Note: the PDK is modified. The flow below ran on ASAP7 with modified .lib files, in which the cells' delays, pin capacitances and power were randomly rescaled. The results are therefore not those of the original ASAP7. The other PDK files (.lef, .gds, wire RC) are unchanged.

==> src/rtl/hdlc_pkg.sv <==
// Shared state encoding, window entry type and line constants for the HDLC receive path.
package hdlc_pkg;

  typedef enum logic [1:0] {
    HUNT,
    OPEN,
    DATA
  } state_t;

  localparam logic [7:0] FLAG_PATTERN = 8'h7E;
  localparam logic [2:0] STUFF_ONES   = 3'd5;
  localparam logic [2:0] ABORT_ONES   = 3'd7;
  localparam int         WIN_LEN      = 8;

  // One slot of the detection window: the raw line bit and whether the assembler must skip it.
  typedef struct packed {
    logic data;
    logic drop;
  } win_entry_t;

  localparam win_entry_t WIN_EMPTY = '{data: 1'b0, drop: 1'b1};

endpackage

==> src/rtl/hdlc_rx_window.sv <==
// Ones counter and tagged 8-bit detection window: finds flags and aborts, marks stuffed zeros,
// and presents the bit leaving the window to the byte assembler.
module hdlc_rx_window
  import hdlc_pkg::*;
(
  input  logic clk,
  input  logic clear,
  input  logic rx,
  input  logic stuff_en,
  output logic exit_bit,
  output logic exit_drop,
  output logic flag_hit,
  output logic abort_hit
);

  logic [2:0]               ones;
  win_entry_t [WIN_LEN-1:0] win;
  logic [WIN_LEN-1:0]       win_bits;
  logic                     stuff_drop;
  logic                     purge;

  // A zero right after five ones is a stuffed bit, but only once we are inside framing.
  assign stuff_drop = stuff_en && !rx && (ones == STUFF_ONES);
  assign purge      = flag_hit || abort_hit;

  always_ff @(posedge clk) begin
    if (clear) begin
      ones      <= '0;
      abort_hit <= 1'b0;
      // NOTE: the window is reset rather than left as plain storage, because its drop tags are
      // what keep stale line bits out of the assembler after a restart.
      for (int i = 0; i < WIN_LEN; i++) begin
        win[i] <= WIN_EMPTY;
      end
    end else begin
      // NOTE: non-blocking assignments let every slot read its neighbour's pre-edge value,
      // so the shift works regardless of statement order.
      if (!rx) begin
        ones <= '0;
      end else if (ones != ABORT_ONES) begin
        ones <= ones + 3'd1;
      end
      // Fires once on the transition to seven ones; the saturated count cannot re-trigger it.
      abort_hit <= rx && (ones == ABORT_ONES - 3'd1);
      win[0] <= '{data: rx, drop: stuff_drop};
      for (int i = 1; i < WIN_LEN; i++) begin
        win[i] <= '{data: win[i-1].data, drop: win[i-1].drop || purge};
      end
    end
  end

  always_comb begin
    win_bits = '0;
    for (int i = 0; i < WIN_LEN; i++) begin
      win_bits[i] = win[WIN_LEN-1-i].data;
    end
  end

  assign flag_hit  = (win_bits == FLAG_PATTERN);
  assign exit_bit  = win[WIN_LEN-1].data;
  assign exit_drop = win[WIN_LEN-1].drop;

endmodule

==> src/rtl/hdlc_rx_deframer.sv <==
// HDLC receive deframer top: frame state machine, LSB-first byte assembler and registered
// status pulses, fed by the tagged detection window.
module hdlc_rx_deframer
  import hdlc_pkg::*;
(
  input  logic       Clk,
  input  logic       Rst,
  input  logic       Rx_Enable,
  input  logic       Rx,
  output logic [7:0] Rx_Data,
  output logic       Rx_NewByte,
  output logic       Rx_FlagDetect,
  output logic       Rx_AbortDetect,
  output logic       Rx_ValidFrame,
  output logic       Rx_EoF,
  output logic       Rx_FrameError
);

  state_t     state;
  state_t     state_nxt;
  logic       clear;
  logic       stuff_en;
  logic       exit_bit;
  logic       exit_drop;
  logic       flag_hit;
  logic       abort_hit;
  logic       data_exit;
  logic       take_bit;
  logic       byte_done;
  logic       close_frame;
  logic       close_err;
  logic       abort_pulse;
  logic [7:0] shreg;
  logic [2:0] bit_cnt;
  logic       close_q;
  logic       close_err_q;

  assign clear    = Rst || !Rx_Enable;
  assign stuff_en = (state == OPEN) || (state == DATA);

  hdlc_rx_window u_window (
    .clk       (Clk),
    .clear     (clear),
    .rx        (Rx),
    .stuff_en  (stuff_en),
    .exit_bit  (exit_bit),
    .exit_drop (exit_drop),
    .flag_hit  (flag_hit),
    .abort_hit (abort_hit)
  );

  // While a flag sits in the window its oldest bit is leaving; that bit belongs to the flag.
  assign data_exit = !exit_drop && !flag_hit;

  always_ff @(posedge Clk) begin
    if (clear) begin
      state <= HUNT;
    end else begin
      state <= state_nxt;
    end
  end

  always_comb begin
    state_nxt = state;
    case (state)
      HUNT: begin
        if (flag_hit) state_nxt = OPEN;
      end
      OPEN: begin
        if (flag_hit)       state_nxt = OPEN;
        else if (abort_hit) state_nxt = HUNT;
        else if (data_exit) state_nxt = DATA;
      end
      DATA: begin
        if (flag_hit)       state_nxt = OPEN;
        else if (abort_hit) state_nxt = HUNT;
      end
      default: state_nxt = HUNT;
    endcase
  end

  always_comb begin
    // NOTE: every output gets a default first, so no path through the case can infer a latch.
    take_bit    = 1'b0;
    close_frame = 1'b0;
    close_err   = 1'b0;
    abort_pulse = 1'b0;
    case (state)
      OPEN: begin
        take_bit    = data_exit && !abort_hit;
        abort_pulse = abort_hit;
      end
      DATA: begin
        // An abort is registered one stage late, so the bit leaving now is still real data.
        take_bit    = data_exit;
        close_frame = flag_hit || abort_hit;
        close_err   = abort_hit || (bit_cnt != 3'd0);
        abort_pulse = abort_hit;
      end
      default: ;
    endcase
  end

  assign byte_done = take_bit && (bit_cnt == 3'd7);

  always_ff @(posedge Clk) begin
    if (clear) begin
      shreg          <= '0;
      bit_cnt        <= '0;
      Rx_Data        <= '0;
      Rx_NewByte     <= 1'b0;
      Rx_FlagDetect  <= 1'b0;
      Rx_AbortDetect <= 1'b0;
      Rx_ValidFrame  <= 1'b0;
      Rx_EoF         <= 1'b0;
      Rx_FrameError  <= 1'b0;
      close_q        <= 1'b0;
      close_err_q    <= 1'b0;
    end else begin
      if (take_bit) begin
        shreg <= {exit_bit, shreg[7:1]};
      end
      // Outside DATA the counter is held at zero, so the first data bit counts as bit 0.
      if (state_nxt != DATA) begin
        bit_cnt <= '0;
      end else if (take_bit) begin
        bit_cnt <= bit_cnt + 3'd1;
      end
      Rx_NewByte <= byte_done;
      if (byte_done) begin
        Rx_Data <= {exit_bit, shreg[7:1]};
      end
      Rx_FlagDetect  <= flag_hit;
      Rx_AbortDetect <= abort_pulse;
      Rx_ValidFrame  <= (state_nxt == DATA);
      close_q        <= close_frame;
      close_err_q    <= close_err;
      Rx_EoF         <= close_q;
      Rx_FrameError  <= close_q && close_err_q;
    end
  end

endmodule

==> config.mk <==
export PLATFORM = asap7
export DESIGN_NAME = hdlc_rx_deframer
export DESIGN_NICKNAME = d
export VERILOG_FILES = /design/src/rtl/hdlc_pkg.sv /design/src/rtl/hdlc_rx_window.sv /design/src/rtl/hdlc_rx_deframer.sv
export SDC_FILE = /design/constraint.sdc
export NUM_CORES = 1
export LEC_CHECK = 0
export ABC_AREA = 1
export BC_NLDM_LIB_FILES = /design/modified/asap7sc7p5t_AO_RVT_FF_nldm_211120.lib /design/modified/asap7sc7p5t_INVBUF_RVT_FF_nldm_220122.lib /design/modified/asap7sc7p5t_OA_RVT_FF_nldm_211120.lib /design/modified/asap7sc7p5t_SIMPLE_RVT_FF_nldm_211120.lib /design/modified/asap7sc7p5t_SEQ_RVT_FF_nldm_220123.lib
export CAP_MARGIN = 20
export CORE_MARGIN = 1.2
export CORE_UTILIZATION = 30
export CORNER = BC
export DETAILED_ROUTE_END_ITERATION = 10
export DONT_BUFFER_PORTS = 1
export GPL_TIMING_DRIVEN = 0
export PLACE_DENSITY = 0.54
export SLEW_MARGIN = 20
export SYNTH_ARGS = -nofsm -noshare
export SYNTH_HDL_FRONTEND = slang
export SYNTH_SLANG_ARGS = --single-unit
==> constraint.sdc <==
# times in ps, capacitances in fF
create_clock -name Clk -period 170 [get_ports Clk]
set_input_delay 34 -clock Clk [delete_from_list [all_inputs] [get_ports Clk]]
set_output_delay 34 -clock Clk [all_outputs]
set_load 3 [all_outputs]
==> asap7_excerpts/config.mk <==
# Excerpt of asap7/config.mk
# A value set with ?= is a default, which the design's own settings replace.
export DONT_USE_CELLS          = *x1p*_ASAP7* *xp*_ASAP7*
export DONT_USE_CELLS          += SDF* ICG*
export IO_PLACER_H             ?= M4
export IO_PLACER_V             ?= M5
export PLACE_DENSITY ?= 0.60
export MIN_ROUTING_LAYER       ?= M2
export MIN_CLK_ROUTING_LAYER   ?= M4
export MAX_ROUTING_LAYER       ?= M7
==> asap7_excerpts/tech.lef <==
# Excerpt of asap7/lef/asap7_tech_1x_201209.lef
LAYER M2
  TYPE ROUTING ;
  DIRECTION HORIZONTAL ;
  WIDTH 0.018 ;
  PITCH 0.045 0.036 ;
END M2
LAYER M3
  TYPE ROUTING ;
  DIRECTION VERTICAL ;
  PITCH 0.036 ;
  WIDTH 0.018 ;
END M3
LAYER M4
  TYPE ROUTING ;
  DIRECTION HORIZONTAL ;
  PITCH 0.048 ;
  WIDTH 0.024 ;
END M4
LAYER M5
  TYPE ROUTING ;
  DIRECTION VERTICAL ;
  PITCH 0.048 ;
  WIDTH 0.024 ;
END M5
LAYER M6
  TYPE ROUTING ;
  DIRECTION HORIZONTAL ;
  PITCH 0.064 ;
  WIDTH 0.032 ;
END M6
LAYER M7
  TYPE ROUTING ;
  DIRECTION VERTICAL ;
  PITCH 0.064 ;
  WIDTH 0.032 ;
  TYPE ROUTING ;
  DIRECTION VERTICAL ;
END M7
# Excerpt of asap7/lef/asap7sc7p5t_28_R_1x_220121a.lef
SITE asap7sc7p5t
  CLASS CORE ;
  SIZE 0.054 BY 0.270 ;
END asap7sc7p5t
==> asap7_excerpts/setRC.tcl <==
# Excerpt of asap7/setRC.tcl
# kohm/um and fF/um, for estimates until the routed wires are extracted.
set_layer_rc -layer M2 -resistance 4.62311E-02 -capacitance 1.84542E-01
set_layer_rc -layer M3 -resistance 3.63251E-02 -capacitance 1.53955E-01
set_layer_rc -layer M4 -resistance 2.03083E-02 -capacitance 1.89434E-01
set_layer_rc -layer M5 -resistance 1.93005E-02 -capacitance 1.71593E-01
set_layer_rc -layer M6 -resistance 1.18619E-02 -capacitance 1.76146E-01
set_layer_rc -layer M7 -resistance 1.25311E-02 -capacitance 1.47030E-01
set_wire_rc -signal -resistance 3.23151E-02 -capacitance 1.73323E-01
set_wire_rc -clock -resistance 5.13971E-02 -capacitance 1.44549E-01
==> asap7_excerpts/modified/cells.lib <==
/* modified .lib (not the original values) */
/* Excerpt of the modified library that the flow read. Cells: for some kinds of gate, the type with
   the most instances after synthesis of run 1. Some cells of the worst setup path after layout of
   run 1 are included. Delay tables are given for some arcs of that path, cut to the rows and
   columns near its slews and loads. The other tables are samples, cut to their first index points.
   All files have the units and conditions of the first. Other cells, attributes and tables are
   omitted. */
/* /design/modified/asap7sc7p5t_AO_RVT_FF_nldm_211120.lib (modified) */
library (asap7sc7p5t_AO_RVT_FF_nldm_211120) {
  delay_model : table_lookup;
  capacitive_load_unit (1,ff);
  leakage_power_unit : "1pW";
  time_unit : "1ps";
  voltage_unit : "1V";
  nom_voltage : 0.77;
  lu_table_template (delay_template_7x7_x1) {
    variable_1 : input_net_transition;
    variable_2 : total_output_net_capacitance;
  }
  cell (AOI21x1_ASAP7_75t_R) {
    area : 0.11664;
    leakage_power () {
      value : 50.8993;
    }
    pin (Y) {
      direction : output;
      function : "(!A1 * !B) + (!A2 * !B)";
      timing () {
        related_pin : "A1";
        timing_sense : negative_unate;
        timing_type : combinational;
        cell_rise (delay_template_7x7_x1) {
          index_1 ("5, 10, 20");
          index_2 ("0.36, 0.72");
          values ( \
            "5.72941, 6.7242", \
            "6.63202, 7.73791", \
            "7.86692, 9.1403" \
          );
        }
      }
    }
    pin (A1) {
      direction : input;
      capacitance : 1.26459;
      rise_capacitance : 1.24775;
      fall_capacitance : 1.26459;
    }
    pin (A2) {
      direction : input;
      capacitance : 1.11157;
      rise_capacitance : 1.11062;
      fall_capacitance : 1.11157;
    }
    pin (B) {
      direction : input;
      capacitance : 1.26645;
      rise_capacitance : 1.26645;
      fall_capacitance : 1.26391;
    }
  }
}
/* /design/modified/asap7sc7p5t_INVBUF_RVT_FF_nldm_220122.lib (modified) */
library (asap7sc7p5t_INVBUF_RVT_FF_nldm_211120) {
  lu_table_template (delay_template_7x7_x1) {
    variable_1 : input_net_transition;
    variable_2 : total_output_net_capacitance;
  }
  cell (BUFx12f_ASAP7_75t_R) {
    area : 0.26244;
    pin (Y) {
      direction : output;
      function : "A";
      timing () {
        related_pin : "A";
        timing_sense : positive_unate;
        timing_type : combinational;
        cell_fall (delay_template_7x7_x1) {
          index_1 ("10, 20, 40");
          index_2 ("11.52, 23.04");
          values ( \
            "11.7022, 13.9048", \
            "13.9698, 16.1854", \
            "17.3072, 19.5962" \
          );
        }
      }
    }
    pin (A) {
      direction : input;
      capacitance : 2.34158;
      rise_capacitance : 2.34158;
      fall_capacitance : 2.33722;
    }
  }
  cell (BUFx3_ASAP7_75t_R) {
    area : 0.08748;
    leakage_power () {
      value : 100.458;
    }
    pin (Y) {
      direction : output;
      function : "A";
    }
    pin (A) {
      direction : input;
      capacitance : 0.624162;
      rise_capacitance : 0.624029;
      fall_capacitance : 0.624162;
    }
  }
  cell (INVx1_ASAP7_75t_R) {
    area : 0.04374;
    leakage_power () {
      value : 30.3331;
    }
    pin (Y) {
      direction : output;
      function : "!A";
      timing () {
        related_pin : "A";
        timing_sense : negative_unate;
        timing_type : combinational;
        cell_rise (delay_template_7x7_x1) {
          index_1 ("5, 10");
          index_2 ("0.72, 1.44, 2.88");
          values ( \
            "4.11845, 5.68443, 8.75088", \
            "5.29046, 7.01793, 10.0706" \
          );
        }
      }
    }
    pin (A) {
      direction : input;
      capacitance : 0.587996;
      rise_capacitance : 0.587963;
      fall_capacitance : 0.587996;
    }
  }
}
/* /design/modified/asap7sc7p5t_OA_RVT_FF_nldm_211120.lib (modified) */
library (asap7sc7p5t_OA_RVT_FF_nldm_211120) {
  lu_table_template (delay_template_7x7_x1) {
    variable_1 : input_net_transition;
    variable_2 : total_output_net_capacitance;
  }
  cell (OA21x2_ASAP7_75t_R) {
    area : 0.10206;
    leakage_power () {
      value : 72.2197;
    }
    pin (Y) {
      direction : output;
      function : "(A1 * B) + (A2 * B)";
      timing () {
        related_pin : "A1";
        timing_sense : positive_unate;
        timing_type : combinational;
        cell_rise (delay_template_7x7_x1) {
          index_1 ("5, 10, 20");
          index_2 ("1.44, 2.88");
          values ( \
            "14.8333, 17.2333", \
            "16.2193, 18.6199", \
            "18.8767, 21.2526" \
          );
        }
      }
    }
    pin (A1) {
      direction : input;
      capacitance : 0.686376;
      rise_capacitance : 0.677233;
      fall_capacitance : 0.686376;
    }
    pin (A2) {
      direction : input;
      capacitance : 0.719824;
      rise_capacitance : 0.719824;
      fall_capacitance : 0.719747;
    }
    pin (B) {
      direction : input;
      capacitance : 0.706316;
      rise_capacitance : 0.706316;
      fall_capacitance : 0.69847;
    }
  }
}
/* /design/modified/asap7sc7p5t_SIMPLE_RVT_FF_nldm_211120.lib (modified) */
library (asap7sc7p5t_SIMPLE_RVT_FF_nldm_250407) {
  lu_table_template (delay_template_7x7) {
    variable_1 : input_net_transition;
    variable_2 : total_output_net_capacitance;
  }
  power_lut_template (power_template_7x7) {
    variable_1 : input_transition_time;
    variable_2 : total_output_net_capacitance;
  }
  cell (AND2x2_ASAP7_75t_R) {
    area : 0.08748;
    cell_leakage_power : 68.5421;
    leakage_power () {
      value : 68.5421;
    }
    pin (Y) {
      direction : output;
      function : "(A * B)";
      timing () {
        related_pin : "A";
        timing_sense : positive_unate;
        timing_type : combinational;
        cell_rise (delay_template_7x7) {
          index_1 ("5, 10");
          index_2 ("1.44, 2.88, 5.76");
          values ( \
            "14.953, 17.5134, 21.9301", \
            "15.9511, 18.509, 22.9199" \
          );
        }
      }
    }
    pin (A) {
      direction : input;
      capacitance : 0.616424;
      rise_capacitance : 0.616424;
      fall_capacitance : 0.604117;
    }
    pin (B) {
      direction : input;
      capacitance : 0.628942;
      rise_capacitance : 0.627992;
      fall_capacitance : 0.628942;
    }
  }
  cell (NAND2x1_ASAP7_75t_R) {
    area : 0.08748;
    cell_leakage_power : 95.6599;
    leakage_power () {
      value : 95.6599;
    }
    pin (Y) {
      direction : output;
      function : "(!A) + (!B)";
      timing () {
        related_pin : "B";
        timing_sense : negative_unate;
        timing_type : combinational;
        cell_fall (delay_template_7x7) {
          index_1 ("10, 20");
          index_2 ("1.44, 2.88, 5.76");
          values ( \
            "5.06952, 6.97183, 10.6564", \
            "6.27396, 8.70899, 12.5844" \
          );
        }
      }
      internal_power () {
        related_pin : "B";
        rise_power (power_template_7x7) {
          index_1 ("5, 10, 20");
          index_2 ("0.72, 1.44, 2.88");
          values ( \
            "0.246042, 0.269004, 0.290013", \
            "0.224405, 0.244327, 0.267498", \
            "0.216756, 0.228674, 0.244662" \
          );
        }
      }
    }
    pin (A) {
      direction : input;
      capacitance : 0.927923;
      rise_capacitance : 0.927923;
      fall_capacitance : 0.898967;
    }
    pin (B) {
      direction : input;
      capacitance : 0.929273;
      rise_capacitance : 0.927888;
      fall_capacitance : 0.929273;
    }
  }
  cell (NAND2x2_ASAP7_75t_R) {
    area : 0.1458;
    pin (Y) {
      direction : output;
      function : "(!A) + (!B)";
      timing () {
        related_pin : "B";
        timing_sense : negative_unate;
        timing_type : combinational;
        cell_rise (delay_template_7x7) {
          index_1 ("5, 10");
          index_2 ("2.88, 5.76, 11.52, 23.04");
          values ( \
            "5.31877, 7.83285, 12.7057, 22.3384", \
            "6.3264, 8.85245, 13.7578, 23.4247" \
          );
        }
      }
    }
    pin (A) {
      direction : input;
      capacitance : 1.80522;
      rise_capacitance : 1.80522;
      fall_capacitance : 1.75112;
    }
    pin (B) {
      direction : input;
      capacitance : 1.91071;
      rise_capacitance : 1.90744;
      fall_capacitance : 1.91071;
    }
  }
  cell (NOR2x1_ASAP7_75t_R) {
    area : 0.08748;
    cell_leakage_power : 30.2761;
    leakage_power () {
      value : 30.2761;
    }
    pin (Y) {
      direction : output;
      function : "(!A * !B)";
      internal_power () {
        related_pin : "B";
        rise_power (power_template_7x7) {
          index_1 ("5, 10, 20");
          index_2 ("0.72, 1.44, 2.88");
          values ( \
            "0.536155, 0.548545, 0.558511", \
            "0.522379, 0.532654, 0.546196", \
            "0.519944, 0.525158, 0.533794" \
          );
        }
      }
    }
    pin (A) {
      direction : input;
      capacitance : 0.99139;
      rise_capacitance : 0.958003;
      fall_capacitance : 0.99139;
    }
    pin (B) {
      direction : input;
      capacitance : 1.00481;
      rise_capacitance : 1.00481;
      fall_capacitance : 1.00303;
    }
  }
  cell (NOR2x2_ASAP7_75t_R) {
    area : 0.1458;
    pin (Y) {
      direction : output;
      function : "(!A * !B)";
      timing () {
        related_pin : "B";
        timing_sense : negative_unate;
        timing_type : combinational;
        cell_rise (delay_template_7x7) {
          index_1 ("5, 10, 20, 40");
          index_2 ("1.44, 2.88, 5.76");
          values ( \
            "4.20221, 5.56796, 8.19547", \
            "5.16144, 6.60986, 9.24883", \
            "6.38769, 8.30629, 11.4126", \
            "8.03319, 10.5203, 14.5866" \
          );
        }
        cell_fall (delay_template_7x7) {
          index_1 ("5, 10, 20");
          index_2 ("5.76, 11.52");
          values ( \
            "7.72289, 12.405", \
            "8.77114, 13.4861", \
            "10.8653, 15.6485" \
          );
        }
      }
    }
    pin (A) {
      direction : input;
      capacitance : 1.91856;
      rise_capacitance : 1.85529;
      fall_capacitance : 1.91856;
    }
    pin (B) {
      direction : input;
      capacitance : 2.02619;
      rise_capacitance : 2.02619;
      fall_capacitance : 2.02235;
    }
  }
  cell (OR4x1_ASAP7_75t_R) {
    area : 0.10206;
    cell_leakage_power : 89.46;
    leakage_power () {
      value : 89.46;
    }
    pin (Y) {
      direction : output;
      function : "(A) + (B) + (C) + (D)";
      timing () {
        related_pin : "A";
        timing_sense : positive_unate;
        timing_type : combinational;
        cell_rise (delay_template_7x7) {
          index_1 ("5, 10");
          index_2 ("0.72, 1.44");
          values ( \
            "9.96841, 12.0266", \
            "11.3927, 13.4534" \
          );
        }
      }
    }
    pin (A) {
      direction : input;
      capacitance : 0.755469;
      rise_capacitance : 0.755469;
      fall_capacitance : 0.753687;
    }
    pin (B) {
      direction : input;
      capacitance : 0.705692;
      rise_capacitance : 0.692466;
      fall_capacitance : 0.705692;
    }
    pin (C) {
      direction : input;
      capacitance : 0.704184;
      rise_capacitance : 0.689616;
      fall_capacitance : 0.704184;
    }
    pin (D) {
      direction : input;
      capacitance : 0.725009;
      rise_capacitance : 0.709171;
      fall_capacitance : 0.725009;
    }
  }
  cell (XOR2x2_ASAP7_75t_R) {
    area : 0.16038;
    cell_leakage_power : 154.566;
    leakage_power () {
      value : 154.566;
    }
    pin (Y) {
      direction : output;
      function : "(A * !B) + (!A * B)";
      timing () {
        related_pin : "A";
        timing_sense : non_unate;
        timing_type : combinational;
        cell_rise (delay_template_7x7) {
          index_1 ("5, 10, 20");
          index_2 ("1.44, 2.88, 5.76");
          values ( \
            "15.0214, 16.7025, 19.5644", \
            "15.9756, 17.6594, 20.5206", \
            "17.635, 19.3203, 22.1833" \
          );
        }
      }
    }
    pin (A) {
      direction : input;
      capacitance : 1.15516;
      rise_capacitance : 1.06571;
      fall_capacitance : 1.15516;
    }
    pin (B) {
      direction : input;
      capacitance : 1.25482;
      rise_capacitance : 1.25482;
      fall_capacitance : 1.24723;
    }
  }
}
/* /design/modified/asap7sc7p5t_SEQ_RVT_FF_nldm_220123.lib (modified) */
library (asap7sc7p5t_SEQ_RVT_FF_nldm_220123) {
  lu_table_template (delay_template_7x7) {
    variable_1 : input_net_transition;
    variable_2 : total_output_net_capacitance;
  }
  power_lut_template (passive_power_template_7x1) {
    variable_1 : input_transition_time;
  }
  cell (DFFHQNx1_ASAP7_75t_R) {
    area : 0.2916;
    leakage_power () {
      value : 146.177;
    }
    pin (QN) {
      direction : output;
      function : "IQN";
      timing () {
        related_pin : "CLK";
        timing_sense : non_unate;
        timing_type : rising_edge;
        cell_fall (delay_template_7x7) {
          index_1 ("20, 40");
          index_2 ("2.88, 5.76");
          values ( \
            "43.5147, 51.9335", \
            "47.2386, 55.6572" \
          );
        }
      }
    }
    pin (CLK) {
      direction : input;
      capacitance : 0.485469;
      rise_capacitance : 0.481228;
      fall_capacitance : 0.485469;
      internal_power () {
        when : "(!D * !QN)";
        fall_power (passive_power_template_7x1) {
          index_1 ("5, 10");
          values ( \
            "1.07301, 1.06435" \
          );
        }
      }
    }
    pin (D) {
      direction : input;
      capacitance : 0.577855;
      rise_capacitance : 0.577855;
      fall_capacitance : 0.575908;
    }
    ff (IQN,IQNN) {
      clocked_on : "CLK";
      next_state : "!D";
    }
  }
}
Results with the modified .lib:
# Use of the excerpt's cells after synthesis of run 1
[synth_cells_by_type]
columns = ["cell_type", "n", "area_um2"]
rows = [
  ["DFFHQNx1", 47, 13.705],
  ["NOR2x1", 35, 3.062],
  ["INVx1", 32, 1.400],
  ["NAND2x1", 27, 2.362],
  ["OA21x2", 8, 0.816],
  ["NOR2x2", 6, 0.875],
  ["AND2x2", 6, 0.525],
  ["BUFx3", 3, 0.262],
  ["XOR2x2", 2, 0.321],
  ["NAND2x2", 2, 0.292],
  ["BUFx12f", 1, 0.262],
  ["AOI21x1", 1, 0.117],
  ["OR4x1", 1, 0.102],
  ["types not in the excerpt (9)", 35, 4.943],
  ["total", 206, 29.043],
]

# Slew, load and delay along the final worst setup path of run 1
# Extracted parasitics: loads include the wires, and delays are computed at the effective capacitance, not at the whole load.
[layout_path_start]
path_type = "register to register"
launch_clk_at_ps = 30.2
[layout_arcs]
columns = ["cell_type", "pins", "edge_in_out", "input_wire_delay_ps", "in_slew_ps", "fanout", "load_fF", "cell_delay_ps"]
rows = [
  ["DFFHQNx1", "CLK to QN", "rise to fall", 0.0, 23.8, 4, 4.37, 48.4],
  ["NAND3x1", "C to Y", "fall to rise", 0.4, 31.7, 2, 1.79, 14.2],
  ["NAND2x1", "B to Y", "rise to fall", 0.1, 15.5, 1, 2.04, 6.6],
  ["NAND2x2", "B to Y", "fall to rise", 0.2, 9.0, 6, 6.70, 9.1],
  ["NOR2x2", "B to Y", "rise to fall", 0.8, 18.7, 9, 11.30, 14.6],
  ["BUFx12f", "A to Y", "fall to fall", 1.1, 24.6, 10, 12.44, 14.5],
  ["NAND3x1", "A to Y", "fall to rise", 1.1, 8.8, 1, 1.00, 5.7],
  ["NAND2x1", "B to Y", "rise to fall", 0.1, 12.0, 1, 2.12, 6.2],
  ["NOR2x2", "B to Y", "fall to rise", 0.2, 10.1, 1, 0.61, 4.3],
]
[layout_path_end]
arrival_ps = 157.8
t_required_ps = 193.6
setup_slack_ps = 35.8

Results with the modified .lib:
==> impl_metrics.ini, run 1 <==
[power]
power_frac_clock_pct = 24.8
irDropWorstVdd_mv = 4.61
swShare_pct = 17.8
switching_power_uw = 149
pwr-share-comb_pct = 2.4
p_int_uw = 691
seqPwrFrac_pct = 72.8
power_density_mw_per_mm2 = 26500
p_leak_nw = 17.6

[synth]
synth_nets = 210
postSynthCellCount = 206
synth_simple_gate_area_share_pct = 38.3
synthXorXnorAreaFrac_pct = 1.66
synthAdderAreaFrac_pct = 0
synth_comb_area_leader = simple AND/OR/NAND/NOR gates
synth_seq_cells = 47
yosysWarnings = 1
syn-cell-area_sq_um = 29.0
synth.yosys.seq_area_share_pct = 47.2
synth-compound-area-share_pct = 5.52
synthDistinctLibCells = 22
synth_area_per_cell_sq_um = 0.141

[worst_setup_path]
cp_max_fo = 10
reg2reg_depth = 8
r2r-end = Rx_Data[1]
critPathMaxStageDelay_ps = 48
setup.worst_path.end_class = flip-flop
worstSetupPathType = reg2reg
crit_chain = NAND3x1, NAND2x1, NAND2x2, NOR2x2, BUFx12f, NAND3x1, NAND2x1, NOR2x2
cp_slowest_cell = DFFHQNx1
startpoint_type = flip-flop
r2r_start = u_window.abort_hit
required_ps = 194
critical_path.startpoint = u_window.abort_hit
critical_path_arrival_ps = 158
r2r_slack_ps = 36

[clocking]
htree_levels = 2
postCtsSetupBuffers = 0
numCtsBuffers = 5
clock-sinks = 47
clock_path_buffers = 2
cts_hold_buf = 0
clkLatencyLatePin_ps = 30
cts_tree = built
cts-root-buf = BUFx2
cts.repair.resized = 0
cts.clk_slew.worst_paths_ps = 24

[outcome]
status = completed

[route]
wl_microns = 369
routed_via_density = 5.01
final_antenna_net_count = 0
drc = 0
first_pass_iters = 2
wl_m4_microns = 16
drt_iter0_markers = 19
vias = 1424
wl_per_cell_microns = 1.30
m3_length_microns = 162
wl_m2_microns = 173

[hold_path]
min_to = u_window.win[1]
holdPathStages = 2
hp-class = in2reg
hp-start = Rx

[timing]
fmax_mhz = 7450
fin_tns_setup_ps = 0
slew-limit-headroom_pct = 84.7
rsz0062_at_grt = false
finClkSkew_ps = 3.46
drv_slew = 0
setup_viol = 0
holdWs_ps = 3.61
timing.final.crit_period_ps = 134
hold_viol = 0
finalCritPeriodShare_pct = 79.0
worst-slew-pin-transition_ps = 49.0

[finish]
drive_gt1_share_pct = 18.7
fillCellCount = 462
final_util_pct = 34.4
nets = 217
area_growth_pct = 9.34
diodes = 0

[floorplanning]
io_pins = 18
coreArea_sq_um = 92.4
initial_core_util_pct = 31.4
die_w_microns = 12.2
rows = 35
die_height_microns = 12.2
dieArea_sq_um = 150

[placed_design]
dp_hpwl_microns = 276
gp_congestion = 0.505
port_buffers = 0

[global_route]
grt_pass1_vias = 1452
grt.total_usage_pct = 3.33
grt_pass1_wl_microns = 635
grt_max_degree = 16
gr-total-overflow = 0

[flow_run]
max_cap_viol_count = 0
## layer usage
metal,global-route usage (%),up-vias,share of wire (%)
M2,7.26,746,47
M3,6.23,25,44
M1,-,636,-
M7,0,-,0
M4,1.09,17,4.3
M6,0,0,0
M5,1.75,0,4.6
## cells in the final DEF, fill, tap and decap left out, types with 2 or more instances in the layout
cell | synthesis | routed
DFFHQNx1 | 47 | 47
NOR2x1 | 35 | 35
INVx1 | 32 | 32
NAND2x1 | 27 | 27
NAND3x1 | 22 | 22
OA21x2 | 8 | 8
NOR2x2 | 6 | 6
AND2x2 | 6 | 6
BUFx2 | 1 | 6
OAI21x1 | 5 | 5
BUFx3 | 3 | 3
AND4x1 | 2 | 2
NAND2x2 | 2 | 2
XOR2x2 | 2 | 2
## through the flow
step	power [mW]	cell area [sq um]	std cells	setup WS, ps
after detailed placement	0.658	31.1	276	35.0
after CTS	0.846	31.8	284	36.5
after floorplan	0.656	29.0	206	42.6
after global routing	0.856	31.8	284	30.7
after global placement	0.658	31.1	276	35.1
final	0.841	31.8	284	35.8
## cell families after synthesis
family,Yosys count
AO/OA/AOI/OAI,15
XOR/XNOR,3
AND/OR/NAND/NOR,102
buffers and inverters,39
flip-flops,47
## layout make-up
| class | count | area, sq um | area share [%] |
|---|---|---|---|
| plain buffers | 5 | 0.598 | 1.88 |
| clock buffers | 6 | 0.481 | 1.52 |
| clock inverters | 2 | 0.190 | 0.597 |
| inverters | 34 | 1.55 | 4.87 |
| multi-input cells | 120 | 13.2 | 41.6 |
| flip-flops and latches | 47 | 13.7 | 43.2 |
| well taps | 70 | 2.04 | 6.43 |
## cell usage after synthesis
cell	n	area [sq um]
XOR2x2	2	0.321
NOR3x1	1	0.160
BUFx12f	1	0.262
NAND2x1	27	2.36
NOR2x1	35	3.06
NAND3x1	22	3.53
INVx4	1	0.0875
AOI21x1	1	0.117
BUFx2	1	0.0729
NOR2x2	6	0.875
OAI21x1	5	0.583
AND4x1	2	0.204
INVx1	32	1.40
AO21x1	1	0.0875
BUFx3	3	0.262
OR4x1	1	0.102
DFFHQNx1	47	13.7
XNOR2x2	1	0.160
NAND2x2	2	0.292
OA21x2	8	0.816
INVx2	1	0.0583
AND2x2	6	0.525
## worst max path at each step
stage                 endpoint  cells after the start
global placement    Rx_Data[1]                      9
floorplan           Rx_Data[1]                      9
CTS                 Rx_Data[1]                      9
detailed placement  Rx_Data[1]                      9
finish              Rx_Data[1]                      8
global route        Rx_Data[1]                      9
## power by group through the flow
stage	Sequential [mW]	Combinational [mW]	Clock, mW
after floorplan	0.637	0.0188	0
after global placement	0.637	0.0205	0
after global routing	0.612	0.0213	0.223
final	0.612	0.0202	0.209
after detailed placement	0.637	0.0206	0
after CTS	0.612	0.0206	0.214
## registers in the layout, summed over array words and instances, names as in the netlist, 2 cells and up
register,count
u_window.win,14
Rx_Data,8
shreg,7
bit_cnt,3
u_window.ones,3
state,2
## worst max-delay path: cells and delay by family (launching register included)
family                 cells  cell delay [ps]
AND/OR/NAND/NOR            7               61
buffers and inverters      1               14
flip-flops                 1               48
No activity file was read; power rests on OpenSTA's default activity.
==> inputs of run 2 (changes only) <==
--- a/config.mk
+++ b/config.mk
@@ -14,7 +14,7 @@
 export DETAILED_ROUTE_END_ITERATION = 10
 export DONT_BUFFER_PORTS = 1
 export GPL_TIMING_DRIVEN = 0
-export PLACE_DENSITY = 0.54
+export PLACE_DENSITY = 0.56
 export SLEW_MARGIN = 20
 export SYNTH_ARGS = -nofsm -noshare
 export SYNTH_HDL_FRONTEND = slang
==> constraint.sdc (replaced) <==
# times in ps, capacitances in fF
create_clock -name Clk -period 120 [get_ports Clk]
set_input_delay 24 -clock Clk [delete_from_list [all_inputs] [get_ports Clk]]
set_output_delay 24 -clock Clk [all_outputs]
set_load 3 [all_outputs]
Results with the modified .lib:
==> run 2 against run 1 <==
  * The flow now finishes with violations (negative setup slack)
  * Clock-buffer cell count grew 1
  * Clock skew shrank 0.27 ps
  * Sequential share of layout area shrank 3.0 points
  * Register-to-register slack lost 42 ps
  * Clock power grew 92%
  * Combinational power grew 49%
  * Wire length grew 1.9%
  * Global-route usage shrank 0.11 points
  * Utilization grew 2.6 points
  * Worst hold slack gained 0.22 ps
  * Sequential cell count is the same
  * Cell area grew 7.5%
==> impl_metrics.ini, run 2 (synthesis results as in run 1) <==
[clocking]
clkLatencyLatePin_ps = 29
htree_levels = 2
clock-sinks = 47
cts.clk_slew.worst_paths_ps = 23
clock_path_buffers = 2
cts-root-buf = BUFx2
cts_tree = built
numCtsBuffers = 5

[power]
switching_power_uw = 206
p_leak_nw = 20.6
swShare_pct = 15.8
seqPwrFrac_pct = 66.7
power_frac_clock_pct = 31.0
p_int_mw = 1.09
irDropWorstVdd_mv = 10.0
total_power_mw = 1.30
pwr-share-comb_pct = 2.3
power_density_mw_per_mm2 = 38000

[placed_design]
gp_congestion = 0.505
post-place-ws_ps = -14.6
dp.cells = 276
dp_hpwl_microns = 270
postPlaceCellArea_sq_um = 31.1
port_buffers = 0

[timing]
timing.final.crit_period_ps = 127
worst-slew-pin-transition_ps = 47.9
finalCritPeriodShare_pct = 105
setup_ws_ps = -6.58
finClkSkew_ps = 3.20
fmax_mhz = 7900
slew-limit-headroom_pct = 85.0
fin_tns_setup_ps = -60.9
hold_viol = 0
rsz0062_at_grt = true
setup_viol = 19
drv_slew = 0
holdWs_ps = 3.83

[finish]
reg_top3 = u_window.win: 14 flops, Rx_Data: 8 flops, shreg: 7 flops
layout_commonest_cell = DFFHQNx1
diodes = 0
fin_cells = 299
stdcell_area_sq_um = 34.1
area_growth_pct = 17.5
largest_register_ff_count = 14
nets = 232
final_cell_mix = 46 x DFFHQNx1, 35 x NOR2x1, 31 x INVx1, 21 x NAND2x1, 20 x NAND3x1
fillCellCount = 437
final_util_pct = 37.0
top_register = u_window.win
drive_gt1_share_pct = 28.4

[worst_setup_path]
worstSetupPathType = reg2reg
setup.worst_path.end_class = flip-flop
cp_max_fo = 8
reg2reg_depth = 8
startpoint_type = flip-flop
required_ps = 144
critical_path_arrival_ps = 150

[route]
wl_m2_microns = 178
wl_microns = 376
drt_iter0_markers = 24
m3_length_microns = 168
final_antenna_net_count = 0
wl_m4_microns = 13
wl_per_cell_microns = 1.26
drc = 0
first_pass_iters = 3
routed_via_density = 5.07
vias = 1515

[global_route]
grt_pass1_vias = 1364
gr-total-overflow = 0
grt_max_degree = 15
grt.total_usage_pct = 3.22
grt_pass1_wl_microns = 617

[outcome]
status = complete, but fails checks
violations = negative setup slack

[floorplanning]
coreArea_sq_um = 92.4
die_height_microns = 12.2
rows = 35
io_pins = 18
die_w_microns = 12.2
dieArea_sq_um = 150
initial_core_util_pct = 31.4

[flow_run]
max_cap_viol_count = 0

[hold_path]
holdPathStages = 3
hp-class = in2reg
-- run 2: final cells by class --
class	instances	area [sq um]	share of cell area, %
clock inverters	1	0.0729	0.214
plain buffers	5	0.598	1.75
inverters	34	1.57	4.61
clock buffers	7	0.875	2.56
well taps	70	2.04	5.98
flip-flops and latches	47	13.7	40.2
repair buffers	15	1.39	4.06
multi-input cells	120	13.9	40.6
-- run 2: what timing repair did --
action,CTS,global route
gates cloned,1,0
resized for setup,7,6
endpoints found under the hold margin,2,0
hold buffers,1,0
setup buffers,8,5
pin swaps,14,4
endpoints found under the setup margin,17,27
-- run 2: path summary, 6_finish.rpt --
check	start	to	slack (ps)
worst min-delay path	Rx	u_window.win[1]	4
worst max register to register	state[1]	shreg[4]	-7
worst min register to register	u_window.win[12]	u_window.exit_drop	25
worst max-delay path	state[1]	shreg[4]	-7
-- run 2: routing by layer --
metal | track usage, % | vias to the layer above | part of all wire, %
M1 | - | 664 | -
M2 | 7.49 | 808 | 47
M3 | 5.76 | 29 | 45
M4 | 1.22 | 14 | 3.5
M5 | 1.32 | 0 | 4.3
M6 | 0 | 0 | 0
M7 | 0 | - | 0
-- run 2: power groups by stage --
stage,logic [mW],clock network [mW],registers (mW)
2_1_floorplan,0.0266,0,0.902
3_3_place_gp,0.0291,0,0.903
3_5_place_dp,0.0291,0,0.903
4_1_cts,0.0301,0.408,0.867
5_1_grt,0.0317,0.424,0.867
6_report,0.0301,0.402,0.867
-- run 2: critical path, cell delays in order (launching register included) --
cell	delay (ps)
DFFHQNx1	47
INVx4	10
NAND2x2	7
NAND2x2	4
NAND2x2	7
NOR2x2	13
BUFx6f	12
AND2x2	14
NOR2x1	5
